$ cat src/rtl/pc_pkg.sv
// Shared program-counter types and default constants for the PC datapath.
package pc_pkg;

   localparam int XLEN = 32;

   typedef logic [XLEN-1:0] pc_t;

   localparam pc_t DEFAULT_RESET_PC = 32'h0000_0000;
   localparam int  DEFAULT_PC_STEP  = 4;

endpackage

$ cat src/rtl/pc_next_calc.sv
// Combinational next-PC selection: sequential step or PC-relative branch target.
// Optional branch-target alignment gate under PC_ADDER_MISALIGN_CHK_EN.
module pc_next_calc
   import pc_pkg::*;
#(
   parameter int PC_STEP = DEFAULT_PC_STEP
) (
   input  pc_t         pc,
   input  logic        ALU_zero,
   input  logic        branch,
   input  logic [63:0] branch_offset,
   output pc_t         pc_next,
   output logic        branch_taken
`ifdef PC_ADDER_MISALIGN_CHK_EN
   ,
   output logic        misalign
`endif
);

   pc_t  seq_pc;
   pc_t  target_pc;
   logic take_raw;

   // Only the low XLEN bits of the offset matter; the upper half is dropped.
   logic unused_offset_hi;
   assign unused_offset_hi = ^branch_offset[63:XLEN];

   assign seq_pc    = pc + pc_t'(PC_STEP);
   assign target_pc = pc + branch_offset[XLEN-1:0];
   assign take_raw  = branch && ALU_zero;

`ifdef PC_ADDER_MISALIGN_CHK_EN
   // A misaligned target suppresses the branch and falls through sequentially.
   assign misalign     = take_raw && (target_pc[1:0] != 2'b00);
   assign branch_taken = take_raw && !misalign;
`else
   assign branch_taken = take_raw;
`endif

   assign pc_next = branch_taken ? target_pc : seq_pc;

endmodule

$ cat src/rtl/pc_adder.sv
// Program counter register with sequential increment and conditional branch.
// Define PC_ADDER_MISALIGN_CHK_EN to add the registered misalign_o flag.
module pc_adder
   import pc_pkg::*;
#(
   parameter pc_t RESET_PC = DEFAULT_RESET_PC,
   parameter int  PC_STEP  = DEFAULT_PC_STEP
) (
   input  logic        clk,
   input  logic        rst,
   input  logic        ALU_zero,
   input  logic        branch,
   input  logic [63:0] branch_offset,
   output pc_t         pc_out,
   output pc_t         pc_next,
   output logic        branch_taken
`ifdef PC_ADDER_MISALIGN_CHK_EN
   ,
   output logic        misalign_o
`endif
);

`ifdef PC_ADDER_MISALIGN_CHK_EN
   logic misalign;
`endif

   pc_next_calc #(
      .PC_STEP (PC_STEP)
   ) u_next_calc (
      .pc            (pc_out),
      .ALU_zero      (ALU_zero),
      .branch        (branch),
      .branch_offset (branch_offset),
      .pc_next       (pc_next),
      .branch_taken  (branch_taken)
`ifdef PC_ADDER_MISALIGN_CHK_EN
      ,
      .misalign      (misalign)
`endif
   );

   // Synchronous active-low reset overrides any pending branch.
   always_ff @(posedge clk) begin
      if (!rst) begin
         pc_out <= RESET_PC;
      end else begin
         pc_out <= pc_next;
      end
   end

`ifdef PC_ADDER_MISALIGN_CHK_EN
   always_ff @(posedge clk) begin
      if (!rst) begin
         misalign_o <= 1'b0;
      end else begin
         misalign_o <= misalign;
      end
   end
`endif

endmodule

$ cat config.mk
export PLATFORM = asap7
export DESIGN_NAME = pc_adder
export DESIGN_NICKNAME = d
export VERILOG_FILES = /design/src/rtl/pc_pkg.sv /design/src/rtl/pc_next_calc.sv /design/src/rtl/pc_adder.sv
export SDC_FILE = /design/constraint.sdc
export NUM_CORES = 1
export LEC_CHECK = 0
export CAP_MARGIN = 20
export CORE_AREA = 0.8 0.8 15.5 15.7
export CORNER = TC
export CTS_CLUSTER_DIAMETER = 40
export CTS_CLUSTER_SIZE = 28
export DETAILED_ROUTE_END_ITERATION = 8
export DIE_AREA = 0 0 16.3 16.5
export DONT_BUFFER_PORTS = 1
export GPL_TIMING_DRIVEN = 1
export PLACE_DENSITY = 0.55
export SLEW_MARGIN = 20
export SYNTH_ARGS = -nofsm -noshare
export SYNTH_HDL_FRONTEND = slang
export SYNTH_SLANG_ARGS = --single-unit
$ cat constraint.sdc
# times in ps, capacitances in fF
create_clock -name clk -period 1930 [get_ports clk]
set_clock_uncertainty 10 [all_clocks]
set_input_delay 579 -clock clk [delete_from_list [all_inputs] [get_ports clk]]
set_output_delay 579 -clock clk [all_outputs]
set_load 0.5 [all_outputs]
==> reports/metrics.json, run 1 <==
{
  "timing": {
    "setup_tns_ps": 0,
    "actual_slew_at_the_worst_max_slew_pin_ps": 193.6,
    "period_needed_ps": 1521,
    "grt_setup_unrepaired": "false",
    "maxClockFrequency_ghz": 0.6572,
    "final-max-slew-violation-count": 0,
    "final.period_utilization_pct": 78.83,
    "relSlewSlack_pct": 39.51,
    "setup_viol_count_final": 0,
    "final-hold-violation-count": 0
  },
  "clock_network": {
    "cts.repair.resized": 0,
    "cts.sinks": 32,
    "clk_pin_slew_ps": 23,
    "tritoncts": "done",
    "clock_tree.buffer_depth": 2,
    "cts_made_buffers": 5,
    "cts_setup_buffers": 0,
    "cts.hold.buffers_added": 0,
    "root_buffer": "BUFx4_ASAP7_75t_R",
    "clock_tree.htree_level_count": 2,
    "clock_latency_ps": 58
  },
  "route": {
    "detail_route.drc_violations": 0,
    "post_drt_via_cell_ratio": 7.489,
    "first_iter_violations": 92,
    "drt_wl_total_mm": 1.581,
    "drt_first_pass_iters": 6,
    "wl_per_cell_um": 2.421,
    "detailroute.via_count": 4890,
    "route.antenna.remaining_nets": 0
  },
  "synthesis": {
    "sequential_element_share_of_the_synthesized_area_pct": 14.76,
    "ys.warnings.count": 1,
    "synth_seq_cells": 32,
    "synth_compound_area_share_pct": 24.18,
    "adder_cell_share_of_the_synthesized_area_pct": 3.645,
    "post-synth-top-area-fraction_pct": 15.48,
    "synth.distinct_cells": 39,
    "synthDominantAreaCellType": "XNOR2x2_ASAP7_75t_R",
    "synthesis.area_per_instance_um2": 0.1143,
    "syn-num-nets": 622,
    "synth-simple-area-share_pct": 33.13,
    "dominant_combinational_cell_family_by_area_after_synthesis": "simple AND/OR/NAND/NOR gates",
    "synth_area_um2": 63.20,
    "synth-xor-area-share_pct": 18.06,
    "synthTopCellsByArea": "XNOR2x2_ASAP7_75t_R (15%), DFFHQNx1_ASAP7_75t_R (15%), AND2x2_ASAP7_75t_R (12%)",
    "synthesis.instances": 553
  },
  "layout": {
    "largest_reg_flops": 32,
    "antennaDiodeCount": 0,
    "final_net_count": 611,
    "number_of_non_filler_instances_in_the_completed_layout": 653,
    "areaGrowthSynthToFinish_pct": 4.268,
    "biggestRegsByFlops": "pc_out x32",
    "layout-drive-gt1-share_pct": 46.96,
    "filler_cell_count": 1020,
    "max_flop_register": "pc_out"
  },
  "floorplanning": {
    "die_width_um": 16.30,
    "io_pins": 133,
    "row_count": 55,
    "start_util_pct": 28.98,
    "die_area_um2": 269.0,
    "chipHeight_um": 16.50,
    "floorplan.core_area_um2": 218.1
  },
  "placement": {
    "detailed_place_hpwl_mm": 1.261,
    "routability_congestion": 0.5618,
    "port_bufs": 0,
    "placed_cells_incl_taps": 645
  },
  "global_route": {
    "gr-usage-all-layers_pct": 7.063,
    "grt_remaining_overflow": 0,
    "first_global_vias": 4593,
    "grt_start_max_net_pins": 45,
    "first_pass_grt_wire_length_mm": 2.382
  },
  "min_path": {
    "worstHoldEndpoint": "pc_out[31]$_SDFF_PN0_",
    "min-delay-start": "pc_out[31]$_SDFF_PN0_",
    "min-delay-path-class": "reg -> reg",
    "holdPathStages": 2
  },
  "worst_setup_path": {
    "reg2reg_launch_point": "pc_out[2]$_SDFF_PN0_",
    "startpoint": "branch",
    "setup.reg_to_reg.worst_slack_ps": 1442,
    "rr_worst_depth": 10,
    "critPathKind": "in -> out",
    "arrival_ps": 933,
    "rr_endpoint": "pc_out[26]$_SDFF_PN0_",
    "worstSetupStartpointType": "primary input",
    "end_kind": "primary output",
    "worst_ep_required_time_ps": 1341,
    "timing.critical_path.fanout_max": 44
  },
  "outcome": {
    "status": "finished, final reports clean"
  },
  "pwr": {
    "leakage_nw": 58.74,
    "irDropWorstVdd_uv": 262.7,
    "power-per-cell-area_nw_per_um2": 1149
  },
  "run": {
    "drv.max_cap_violation_count": 0
  }
}
[synthesized netlist by cell type]
| master | number |
|---|---|
| AO21x1_ASAP7_75t_R | 36 |
| INVx1_ASAP7_75t_R | 57 |
| OR5x1_ASAP7_75t_R | 5 |
| OAI21x1_ASAP7_75t_R | 10 |
| NOR2x1_ASAP7_75t_R | 10 |
| MAJx2_ASAP7_75t_R | 16 |
| OA222x2_ASAP7_75t_R | 1 |
| NOR3x1_ASAP7_75t_R | 5 |
| OR3x2_ASAP7_75t_R | 1 |
| BUFx2_ASAP7_75t_R | 19 |
| AO222x2_ASAP7_75t_R | 1 |
| AND5x1_ASAP7_75t_R | 2 |
| OR2x2_ASAP7_75t_R | 18 |
| AOI22x1_ASAP7_75t_R | 2 |
| AO221x1_ASAP7_75t_R | 7 |
| NAND3x1_ASAP7_75t_R | 4 |
| OR3x1_ASAP7_75t_R | 21 |
| XOR2x2_ASAP7_75t_R | 8 |
| AND3x1_ASAP7_75t_R | 22 |
| AO31x2_ASAP7_75t_R | 1 |
| AOI221x1_ASAP7_75t_R | 1 |
| NAND2x1_ASAP7_75t_R | 31 |
| AO32x1_ASAP7_75t_R | 3 |
| OA31x2_ASAP7_75t_R | 4 |
| OR4x1_ASAP7_75t_R | 12 |
| DFFHQNx1_ASAP7_75t_R | 32 |
| OA21x2_ASAP7_75t_R | 24 |
| XNOR2x1_ASAP7_75t_R | 2 |
| AND2x2_ASAP7_75t_R | 87 |
| FAx1_ASAP7_75t_R | 1 |
| XNOR2x2_ASAP7_75t_R | 61 |
| AOI211x1_ASAP7_75t_R | 3 |
| INVx2_ASAP7_75t_R | 1 |
| OAI22x1_ASAP7_75t_R | 1 |
| AOI21x1_ASAP7_75t_R | 8 |
| AND4x1_ASAP7_75t_R | 8 |
| AO211x2_ASAP7_75t_R | 2 |
| AO22x1_ASAP7_75t_R | 6 |
| OA211x2_ASAP7_75t_R | 20 |
[metal layers]
| metal | up-vias | wire length, um | part of all wire, % | track usage (%) |
|---|---|---|---|---|
| M4 | 78 | 173 | 11 | 3.192 |
| M3 | 310 | 718 | 45 | 13.94 |
| M2 | 2622 | 594 | 38 | 14.94 |
| M6 | 0 | 0 | 0 | 0 |
| M1 | 1880 | - | - | - |
| M7 | - | 0 | 0 | 0 |
| M5 | 0 | 95 | 6.0 | 2.464 |
[worst max-delay path by stage]
| stage | slack (ps) | endpoint |
|---|---|---|
| after floorplan | 455 | pc_next[31] |
| after global placement | 414 | pc_next[19] |
| after detailed placement | 410 | pc_next[19] |
| after CTS | 409 | pc_next[19] |
| after global routing | 394 | pc_next[19] |
| final | 409 | pc_next[19] |
[through the flow]
stage | hold slack [ps] | area [um^2] | power (W) | worst slack (ps) | utilization (%)
final | 78.31 | 65.90 | 0.00007569 | 408.5 | 30.21
after CTS | 78.36 | 65.90 | 0.00007660 | 409.3 | 30.21
after detailed placement | 78.14 | 65.13 | 0.00006233 | 410.0 | 29.86
after floorplan | 74.85 | 63.20 | 0.00005921 | 454.9 | -
after global routing | 81.40 | 65.90 | 0.00007904 | 394.5 | 30.21
after global placement | 77.09 | 65.13 | 0.00006221 | 413.8 | 29.86
[area by class of cell]
| type | instances | area (um^2) | area share [%] |
|---|---|---|---|
| Tap cell | 110 | 3.208 | 4.867 |
| Inverter | 58 | 2.566 | 3.894 |
| Sequential cell | 32 | 9.331 | 14.16 |
| Timing Repair Buffer | 1 | 0.08748 | 0.1327 |
| Multi-Input combinational cell | 444 | 49.94 | 75.77 |
| Clock buffer | 8 | 0.7727 | 1.173 |
[cells in the final DEF (no fill, tap or decap), types with 2 or more instances in the layout]
cell,Yosys,final
AND5x1_ASAP7_75t_R,2,2
AOI21x1_ASAP7_75t_R,8,8
XOR2x2_ASAP7_75t_R,8,8
AOI22x1_ASAP7_75t_R,2,2
INVx2_ASAP7_75t_R,1,2
INVx1_ASAP7_75t_R,57,56
BUFx2_ASAP7_75t_R,19,2
OR5x1_ASAP7_75t_R,5,5
AO211x2_ASAP7_75t_R,2,2
OAI21x1_ASAP7_75t_R,10,10
AO32x1_ASAP7_75t_R,3,3
OA211x2_ASAP7_75t_R,20,20
AO22x1_ASAP7_75t_R,6,6
OA21x2_ASAP7_75t_R,24,24
MAJx2_ASAP7_75t_R,16,16
AO221x1_ASAP7_75t_R,7,7
OR4x1_ASAP7_75t_R,12,12
OR3x1_ASAP7_75t_R,21,21
AND3x1_ASAP7_75t_R,22,22
NOR3x1_ASAP7_75t_R,5,5
XNOR2x1_ASAP7_75t_R,2,2
AND4x1_ASAP7_75t_R,8,8
DFFHQNx1_ASAP7_75t_R,32,32
AO21x1_ASAP7_75t_R,36,36
BUFx4_ASAP7_75t_R,0,5
AND2x2_ASAP7_75t_R,87,87
NAND2x1_ASAP7_75t_R,31,31
XNOR2x2_ASAP7_75t_R,61,61
AOI211x1_ASAP7_75t_R,3,3
NAND3x1_ASAP7_75t_R,4,4
NOR2x1_ASAP7_75t_R,10,10
OR2x2_ASAP7_75t_R,18,18
OA31x2_ASAP7_75t_R,4,4
[kinds of logic (layout without fill, tap and decap cells)]
logic type	Yosys count	in the layout
compound gates	130	130
buf+inv	77	67
flops	32	32
simple gates	226	226
xor+xnor	71	71
fa+ha+maj	17	17
[power breakdown]
part           leakage (nW)  internal, W  switching, W
clock                 0.870   0.00000664    0.00000768
combinational          50.7    0.0000197     0.0000166
sequential             7.16    0.0000223    0.00000270
[worst max-delay path: stages]
cell and delay (ps):
NAND2x1_ASAP7_75t_R 9, BUFx3_ASAP7_75t_R 51, INVx2_ASAP7_75t_R 93, OR2x2_ASAP7_75t_R 53, OR3x1_ASAP7_75t_R 43, NAND2x1_ASAP7_75t_R 15
OA211x2_ASAP7_75t_R 30, AO21x1_ASAP7_75t_R 19, AND3x1_ASAP7_75t_R 25
No activity file was read; power rests on OpenSTA's default activity.
==> run 2: changes to the inputs <==
PLACE_DENSITY = 0.56   (was 0.55)
clock period = 1330 ps   (was 1930 ps; I/O delays follow)
==> run 2 against run 1 <==
Via count is 0.53% lower. Global-route usage is 0.075 points higher. Utilization hardly changed. Clock power is 47% higher. Power is 45% higher. First-iteration DRC count is 22% lower. Final cell count stayed put. Largest cell class unchanged. Highest routed layer unchanged.
==> reports/metrics.json, run 2 (same netlist as run 1, synthesis figures left out) <==
{
  "timing": {
    "final-hold-violation-count": {"value": 0, "change": "unchanged"},
    "final.period_utilization_pct": 85.65,
    "setup_tns": {"value": 0, "unit": "ps", "change": "unchanged"},
    "final-max-slew-violation-count": {"value": 0, "change": "unchanged"},
    "actual_slew_at_the_worst_max_slew_pin": {"value": 96.88, "unit": "ps", "change": "-96.68 ps"},
    "grt_setup_unrepaired": "false",
    "setup_viol_count_final": {"value": 0, "change": "unchanged"},
    "relSlewSlack": {"value": 69.73, "unit": "%", "change": "+30 points"},
    "maxClockFrequency_ghz": 0.8779,
    "whs": {"value": 77.77, "unit": "ps", "change": "-0.5451 ps"},
    "period_needed_ps": 1139,
    "finalWorstSetupSlack": {"value": 190.9, "unit": "ps", "change": "-217.6 ps"}
  },
  "floorplanning": {
    "chipHeight": {"value": 16.50, "unit": "um", "change": "unchanged"},
    "row_count": {"value": 55, "change": "unchanged"},
    "die_width": {"value": 16.30, "unit": "um", "change": "unchanged"},
    "start_util": {"value": 28.98, "unit": "%", "change": "unchanged"},
    "die_area": {"value": 269.0, "unit": "um^2", "change": "unchanged"},
    "floorplan.core_area": {"value": 218.1, "unit": "um^2", "change": "unchanged"},
    "io_pins": {"value": 133, "change": "unchanged"}
  },
  "worst_setup_path": {
    "timing.critical_path.fanout_max": {"value": 4, "change": "-91%"},
    "end_kind": "primary output",
    "worstSetupStartpointType": "primary input",
    "arrival": {"value": 730, "unit": "ps", "change": "-202 ps"},
    "worst_ep_required_time": {"value": 921, "unit": "ps", "change": "-420 ps"},
    "critPathKind": "in -> out"
  },
  "route": {
    "post_drt_via_cell_ratio": {"value": 7.449, "change": "-0.53%"},
    "drt_wl_total": {"value": 1.590, "unit": "mm", "change": "+0.57%"},
    "wl_per_cell": {"value": 2.435, "unit": "um", "change": "+0.57%"},
    "detailroute.via_count": {"value": 4864, "change": "-0.53%"},
    "detail_route.drc_violations": {"value": 0, "change": "unchanged"},
    "drt_first_pass_iters": {"value": 6, "change": "unchanged"},
    "first_iter_violations": {"value": 72, "change": "-22%"},
    "route.antenna.remaining_nets": {"value": 0, "change": "unchanged"}
  },
  "layout": {
    "largest_reg_flops": {"value": 32, "change": "unchanged"},
    "layout_commonest_cell": "AND2x2_ASAP7_75t_R",
    "antennaDiodeCount": {"value": 0, "change": "unchanged"},
    "max_flop_register": "pc_out",
    "layout-drive-gt1-share": {"value": 46.96, "unit": "%", "change": "unchanged"},
    "biggestRegsByFlops": "pc_out x32",
    "final_net_count": {"value": 612, "change": "+0.16%"},
    "mostFrequentLayoutCells": "AND2x2_ASAP7_75t_R (87), XNOR2x2_ASAP7_75t_R (61), INVx1_ASAP7_75t_R (56)",
    "final_area": {"value": 65.96, "unit": "um^2", "change": "about the same"},
    "areaGrowthSynthToFinish": {"value": 4.360, "unit": "%", "change": "about the same"}
  },
  "global_route": {
    "first_global_vias": {"value": 4599, "change": "+0.13%"},
    "gr-usage-all-layers": {"value": 7.138, "unit": "%", "change": "+0.075 points"},
    "grt_start_max_net_pins": {"value": 34, "change": "-24%"},
    "grt_remaining_overflow": {"value": 0, "change": "unchanged"},
    "first_pass_grt_wire_length": {"value": 2.408, "unit": "mm", "change": "+1.1%"}
  },
  "clock_network": {
    "root_buffer": "BUFx4_ASAP7_75t_R",
    "cts.sinks": {"value": 32, "change": "unchanged"},
    "tritoncts": "done",
    "cts.hold.buffers_added": {"value": 0, "change": "unchanged"},
    "cts.repair.resized": {"value": 0, "change": "unchanged"},
    "clock_tree.buffer_depth": {"value": 2, "change": "unchanged"},
    "clk_pin_slew": {"value": 23, "unit": "ps", "change": "about the same"},
    "clock_latency": {"value": 57, "unit": "ps", "change": "about the same"},
    "cts_setup_buffers": {"value": 0, "change": "unchanged"},
    "cts_made_buffers": {"value": 5, "change": "unchanged"},
    "clock_tree.htree_level_count": {"value": 2, "change": "unchanged"}
  },
  "pwr": {
    "power-per-cell-area": {"value": 1667, "unit": "nW/um^2", "change": "+45%"},
    "leakage": {"value": 58.86, "unit": "nW", "change": "+0.21%"},
    "p_total": {"value": 0.0001099, "unit": "W", "change": "+45%"},
    "irDropWorstVdd": {"value": 444.7, "unit": "uV", "change": "+69%"}
  },
  "outcome": {
    "status": "finished, final reports clean"
  },
  "placement": {
    "detailed_place_hpwl": {"value": 1.278, "unit": "mm", "change": "+1.3%"},
    "preCtsSetupSlack": {"value": 188.7, "unit": "ps", "change": "-221.4 ps"},
    "placed_cell_area": {"value": 65.22, "unit": "um^2", "change": "+0.13%"},
    "port_bufs": {"value": 0, "change": "unchanged"},
    "routability_congestion": {"value": 0.5626, "change": "+0.14%"}
  },
  "min_path": {
    "min-delay-path-class": "reg -> reg"
  },
  "run": {
    "drv.max_cap_violation_count": {"value": 0, "change": "unchanged"}
  }
}
==> run 2: cell type report <==
class                   count  area (um^2)
well taps                 110        3.208
multi-input cells         444        49.94
flip-flops and latches     32        9.331
inverters                  58        2.566
repair buffers              2       0.1750
clock buffers               7       0.7436
fillers                  1028        152.2
==> run 2: stage by stage <==
step	utilization (%)	cells
final	30.24	653
after CTS	30.24	653
after global placement	29.90	646
after floorplan	-	553
after detailed placement	29.90	646
after global routing	30.24	653
==> run 2: worst max-delay path, cell delays in order <==
cell and delay, ps:
AND2x2_ASAP7_75t_R 18, FAx1_ASAP7_75t_R 29, INVx1_ASAP7_75t_R 18, MAJx2_ASAP7_75t_R 32
MAJx2_ASAP7_75t_R 33, AO21x1_ASAP7_75t_R 33, AND4x1_ASAP7_75t_R 23, OR3x1_ASAP7_75t_R 45
AND4x1_ASAP7_75t_R 27, OR4x1_ASAP7_75t_R 39, XNOR2x2_ASAP7_75t_R 31
==> run 2: worst paths after layout <==
kind / startpoint / endpoint / slack, ps / cells after the start
setup reg to reg: pc_out[2]$_SDFF_PN0_ / pc_out[26]$_SDFF_PN0_ / 838 / 10
hold / removal: pc_out[31]$_SDFF_PN0_ / pc_out[31]$_SDFF_PN0_ / 78 / 2
setup / recovery: branch_offset[0] / pc_next[28] / 191 / 11
hold reg to reg: pc_out[31]$_SDFF_PN0_ / pc_out[31]$_SDFF_PN0_ / 78 / 2
==> run 2: metal layers <==
metal / track usage, % / vias to the layer above / wire, um
M7: 0 / - / 0
M2: 15.20 / 2619 / 592
M1: - / 1882 / -
M5: 2.310 / 0 / 90
M3: 14.02 / 293 / 726
M4: 3.368 / 70 / 181
M6: 0 / 0 / 0
==> run 2: power breakdown <==
group          switching [W]  internal (W)
logic              0.0000241     0.0000287
clock network      0.0000114    0.00000956
registers         0.00000390     0.0000323
==> run 3: changes to the inputs <==
CAP_MARGIN = unset   (was 20)
CORE_AREA = 0.8 0.8 11.3 11.5   (was 0.8 0.8 15.5 15.7)
DIE_AREA = 0 0 12.1 12.3   (was 0 0 16.3 16.5)
MAX_ROUTING_LAYER = M5   (was unset)
PLACE_DENSITY = 0.88   (was 0.56)
==> run 3 against run 2 <==
Clock-buffer cell count unchanged. Via count hardly changed. Non-clock buffer count is the same. Register-to-register slack gained 8 ps. Clock power fell by 20%. Sequential cell count did not move. Routed wire length down 15%. Power fell by 4.1%. Largest cell class unchanged. Die area shrank 45%. Final area decreased by 1.6%. Worst setup slack better by 5.1 ps. Sequential power about the same.
==> reports/metrics.json, run 3 (same netlist as run 1, synthesis figures left out) <==
{
  "outcome": {
    "status": "finished, final reports clean"
  },
  "pwr": {
    "power.share.combinational": {"value": 49.9, "unit": "%", "change": "+1.9 points"},
    "power.share.clock": {"value": 15.9, "unit": "%", "change": "-3.2 points"},
    "power.switching_fraction": {"value": 35.96, "unit": "%", "change": "+0.16 points"},
    "irDropWorstVdd": {"value": 559.1, "unit": "uV", "change": "+26%"},
    "p_int": {"value": 0.00006744, "unit": "W", "change": "-4.4%"},
    "p_seq_share": {"value": 34.3, "unit": "%", "change": "+1.4 points"},
    "power-per-cell-area": {"value": 1624, "unit": "nW/um^2", "change": "-2.5%"},
    "leakage": {"value": 58.61, "unit": "nW", "change": "-0.43%"},
    "net-switching-power": {"value": 0.00003789, "unit": "W", "change": "-3.7%"}
  },
  "timing": {
    "setup_viol_count_final": {"value": 0, "change": "unchanged"},
    "period_needed": {"value": 1134, "unit": "ps", "change": "-5.128 ps"},
    "whs": {"value": 78.78, "unit": "ps", "change": "+1.012 ps"},
    "relSlewSlack": {"value": 69.93, "unit": "%", "change": "+0.21 points"},
    "setup_tns": {"value": 0, "unit": "ps", "change": "unchanged"},
    "actual_slew_at_the_worst_max_slew_pin": {"value": 96.22, "unit": "ps", "change": "-0.6565 ps"},
    "grt_setup_unrepaired": "false",
    "final.period_utilization": {"value": 85.26, "unit": "%", "change": "-0.39 points"},
    "maxClockFrequency": {"value": 0.8818, "unit": "GHz", "change": "+0.45%"},
    "final-hold-violation-count": {"value": 0, "change": "unchanged"},
    "final-max-slew-violation-count": {"value": 0, "change": "unchanged"}
  },
  "placement": {
    "routability_congestion": {"value": 0.6286, "change": "+12%"},
    "port_bufs": {"value": 0, "change": "unchanged"},
    "detailed_place_hpwl": {"value": 1.087, "unit": "mm", "change": "-15%"}
  },
  "clock_network": {
    "tritoncts": "done",
    "clock_tree.buffer_depth": {"value": 2, "change": "unchanged"},
    "cts_setup_buffers": {"value": 0, "change": "unchanged"},
    "cts.sinks": {"value": 32, "change": "unchanged"},
    "cts.hold.buffers_added": {"value": 0, "change": "unchanged"},
    "root_buffer": "BUFx2_ASAP7_75t_R",
    "cts_made_buffers": {"value": 5, "change": "unchanged"},
    "clock_tree.htree_level_count": {"value": 2, "change": "unchanged"},
    "cts.repair.resized": {"value": 0, "change": "unchanged"},
    "clk_pin_slew": {"value": 35, "unit": "ps", "change": "+12 ps"},
    "clock_latency": {"value": 56, "unit": "ps", "change": "about the same"}
  },
  "route": {
    "wl_per_cell": {"value": 2.172, "unit": "um", "change": "-11%"},
    "m3RoutedLength": {"value": 655, "unit": "um", "change": "-9.8%"},
    "post_drt_via_cell_ratio": {"value": 7.826, "change": "+5.1%"},
    "detailroute.wirelength.m4": {"value": 176, "unit": "um", "change": "-2.8%"},
    "route.antenna.remaining_nets": {"value": 0, "change": "unchanged"},
    "first_iter_violations": {"value": 94, "change": "+31%"},
    "detailroute.via_count": {"value": 4860, "change": "-0.082%"},
    "drt_wl_total": {"value": 1.349, "unit": "mm", "change": "-15%"},
    "drt_first_pass_iters": {"value": 4, "change": "-2"},
    "detail_route.drc_violations": {"value": 0, "change": "unchanged"},
    "wirelength_m2": {"value": 454, "unit": "um", "change": "-23%"}
  },
  "worst_setup_path": {
    "reg2reg_launch_point": "pc_out[2]$_SDFF_PN0_",
    "timing.critical_path.fanout_max": {"value": 4, "change": "unchanged"},
    "end_kind": "primary output",
    "rr_worst_depth": {"value": 10, "change": "unchanged"},
    "worst_ep_required_time": {"value": 921, "unit": "ps", "change": "about the same"},
    "worstSetupStartpointType": "primary input",
    "critPathKind": "in -> out",
    "arrival": {"value": 725, "unit": "ps", "change": "-5 ps"},
    "setup.reg_to_reg.worst_slack": {"value": 847, "unit": "ps", "change": "+8 ps"},
    "rr_endpoint": "pc_out[26]$_SDFF_PN0_"
  },
  "layout": {
    "largest_reg_flops": {"value": 32, "change": "unchanged"},
    "max_flop_register": "pc_out",
    "mostFrequentLayoutCells": "AND2x2_ASAP7_75t_R (87), XNOR2x2_ASAP7_75t_R (61), INVx1_ASAP7_75t_R (56)",
    "biggestRegsByFlops": "pc_out x32",
    "final_net_count": {"value": 612, "change": "unchanged"},
    "layout_commonest_cell": "AND2x2_ASAP7_75t_R",
    "antennaDiodeCount": {"value": 0, "change": "unchanged"},
    "areaGrowthSynthToFinish_pct": 2.653,
    "layout-drive-gt1-share": {"value": 46.96, "unit": "%", "change": "unchanged"}
  },
  "floorplanning": {
    "row_count": {"value": 39, "change": "-29%"},
    "die_area": {"value": 148.8, "unit": "um^2", "change": "-45%"},
    "start_util": {"value": 57.30, "unit": "%", "change": "+28 points"},
    "chipHeight": {"value": 12.30, "unit": "um", "change": "-25%"},
    "floorplan.core_area": {"value": 110.3, "unit": "um^2", "change": "-49%"},
    "io_pins": {"value": 133, "change": "unchanged"},
    "die_width": {"value": 12.10, "unit": "um", "change": "-26%"}
  },
  "min_path": {
    "worstHoldEndpoint": "pc_out[31]$_SDFF_PN0_",
    "holdPathStages": {"value": 2, "change": "unchanged"},
    "min-delay-path-class": "reg -> reg",
    "min-delay-start": "pc_out[31]$_SDFF_PN0_"
  },
  "global_route": {
    "gr-usage-all-layers": {"value": 14.39, "unit": "%", "change": "+7.2 points"},
    "grt_start_max_net_pins": {"value": 34, "change": "unchanged"},
    "first_global_vias": {"value": 4605, "change": "+0.13%"},
    "grt_remaining_overflow": {"value": 0, "change": "unchanged"},
    "first_pass_grt_wire_length": {"value": 2.162, "unit": "mm", "change": "-10%"}
  },
  "run": {
    "drv.max_cap_violation_count": {"value": 0, "change": "unchanged"}
  }
}
==> run 3: how the worst max path moves through the flow <==
stage | from | to | cells past startpoint
floorplan | branch_offset[17] | pc_next[31] | 10
global placement | branch_offset[0] | pc_next[28] | 11
detailed placement | branch_offset[0] | pc_next[28] | 11
CTS | branch_offset[0] | pc_next[28] | 11
global route | branch_offset[0] | pc_next[28] | 11
finish | branch_offset[0] | pc_next[28] | 11
==> run 3: cell type report <==
class / count / area [um^2]
clock buffer: 7 / 0.5978
sequential: 32 / 9.331
multi-input combinational: 444 / 49.94
inverter: 58 / 2.566
timing repair buffer: 2 / 0.1750
fill: 570 / 45.43
tap: 78 / 2.274
==> run 3: metrics by stage <==
step | power [W] | utilization (%) | area (um^2) | worst slack [ps] | cells
2_1_floorplan | 0.00008589 | - | 63.20 | 214.9 | 553
3_3_place_gp | 0.00008891 | 58.27 | 64.28 | 201.2 | 614
3_5_place_dp | 0.00008959 | 58.27 | 64.28 | 198.1 | 614
4_1_cts | 0.0001056 | 58.82 | 64.88 | 197.5 | 621
5_1_grt | 0.0001094 | 58.82 | 64.88 | 189.2 | 621
6_report | 0.0001054 | 58.82 | 64.88 | 196.0 | 621
==> run 3: metal layers <==
| layer | track usage, % | share of wire (%) | up-vias |
|---|---|---|---|
| M5 | 3.093 | 4.7 | 0 |
| M4 | 5.214 | 13 | 58 |
| M7 | - | 0 | - |
| M6 | - | 0 | 0 |
| M1 | - | - | 1881 |
| M2 | 22.26 | 34 | 2571 |
| M3 | 23.15 | 49 | 350 |
==> run 3: power groups by stage <==
stage | combinational [W] | sequential (W) | clock, W
after floorplan | 0.0000497 | 0.0000362 | 0
after global placement | 0.0000517 | 0.0000372 | 0
after detailed placement | 0.0000523 | 0.0000373 | 0
after CTS | 0.0000525 | 0.0000361 | 0.0000170
after global routing | 0.0000549 | 0.0000364 | 0.0000181
final | 0.0000525 | 0.0000361 | 0.0000167
==> run 3: critical path, cell delays in order <==
cell                 delay [ps]
AND2x2_ASAP7_75t_R           18
FAx1_ASAP7_75t_R             29
INVx1_ASAP7_75t_R            18
MAJx2_ASAP7_75t_R            32
MAJx2_ASAP7_75t_R            33
AO21x1_ASAP7_75t_R           33
AND4x1_ASAP7_75t_R           22
OR3x1_ASAP7_75t_R            42
AND4x1_ASAP7_75t_R           25
OR4x1_ASAP7_75t_R            39
XNOR2x2_ASAP7_75t_R          32
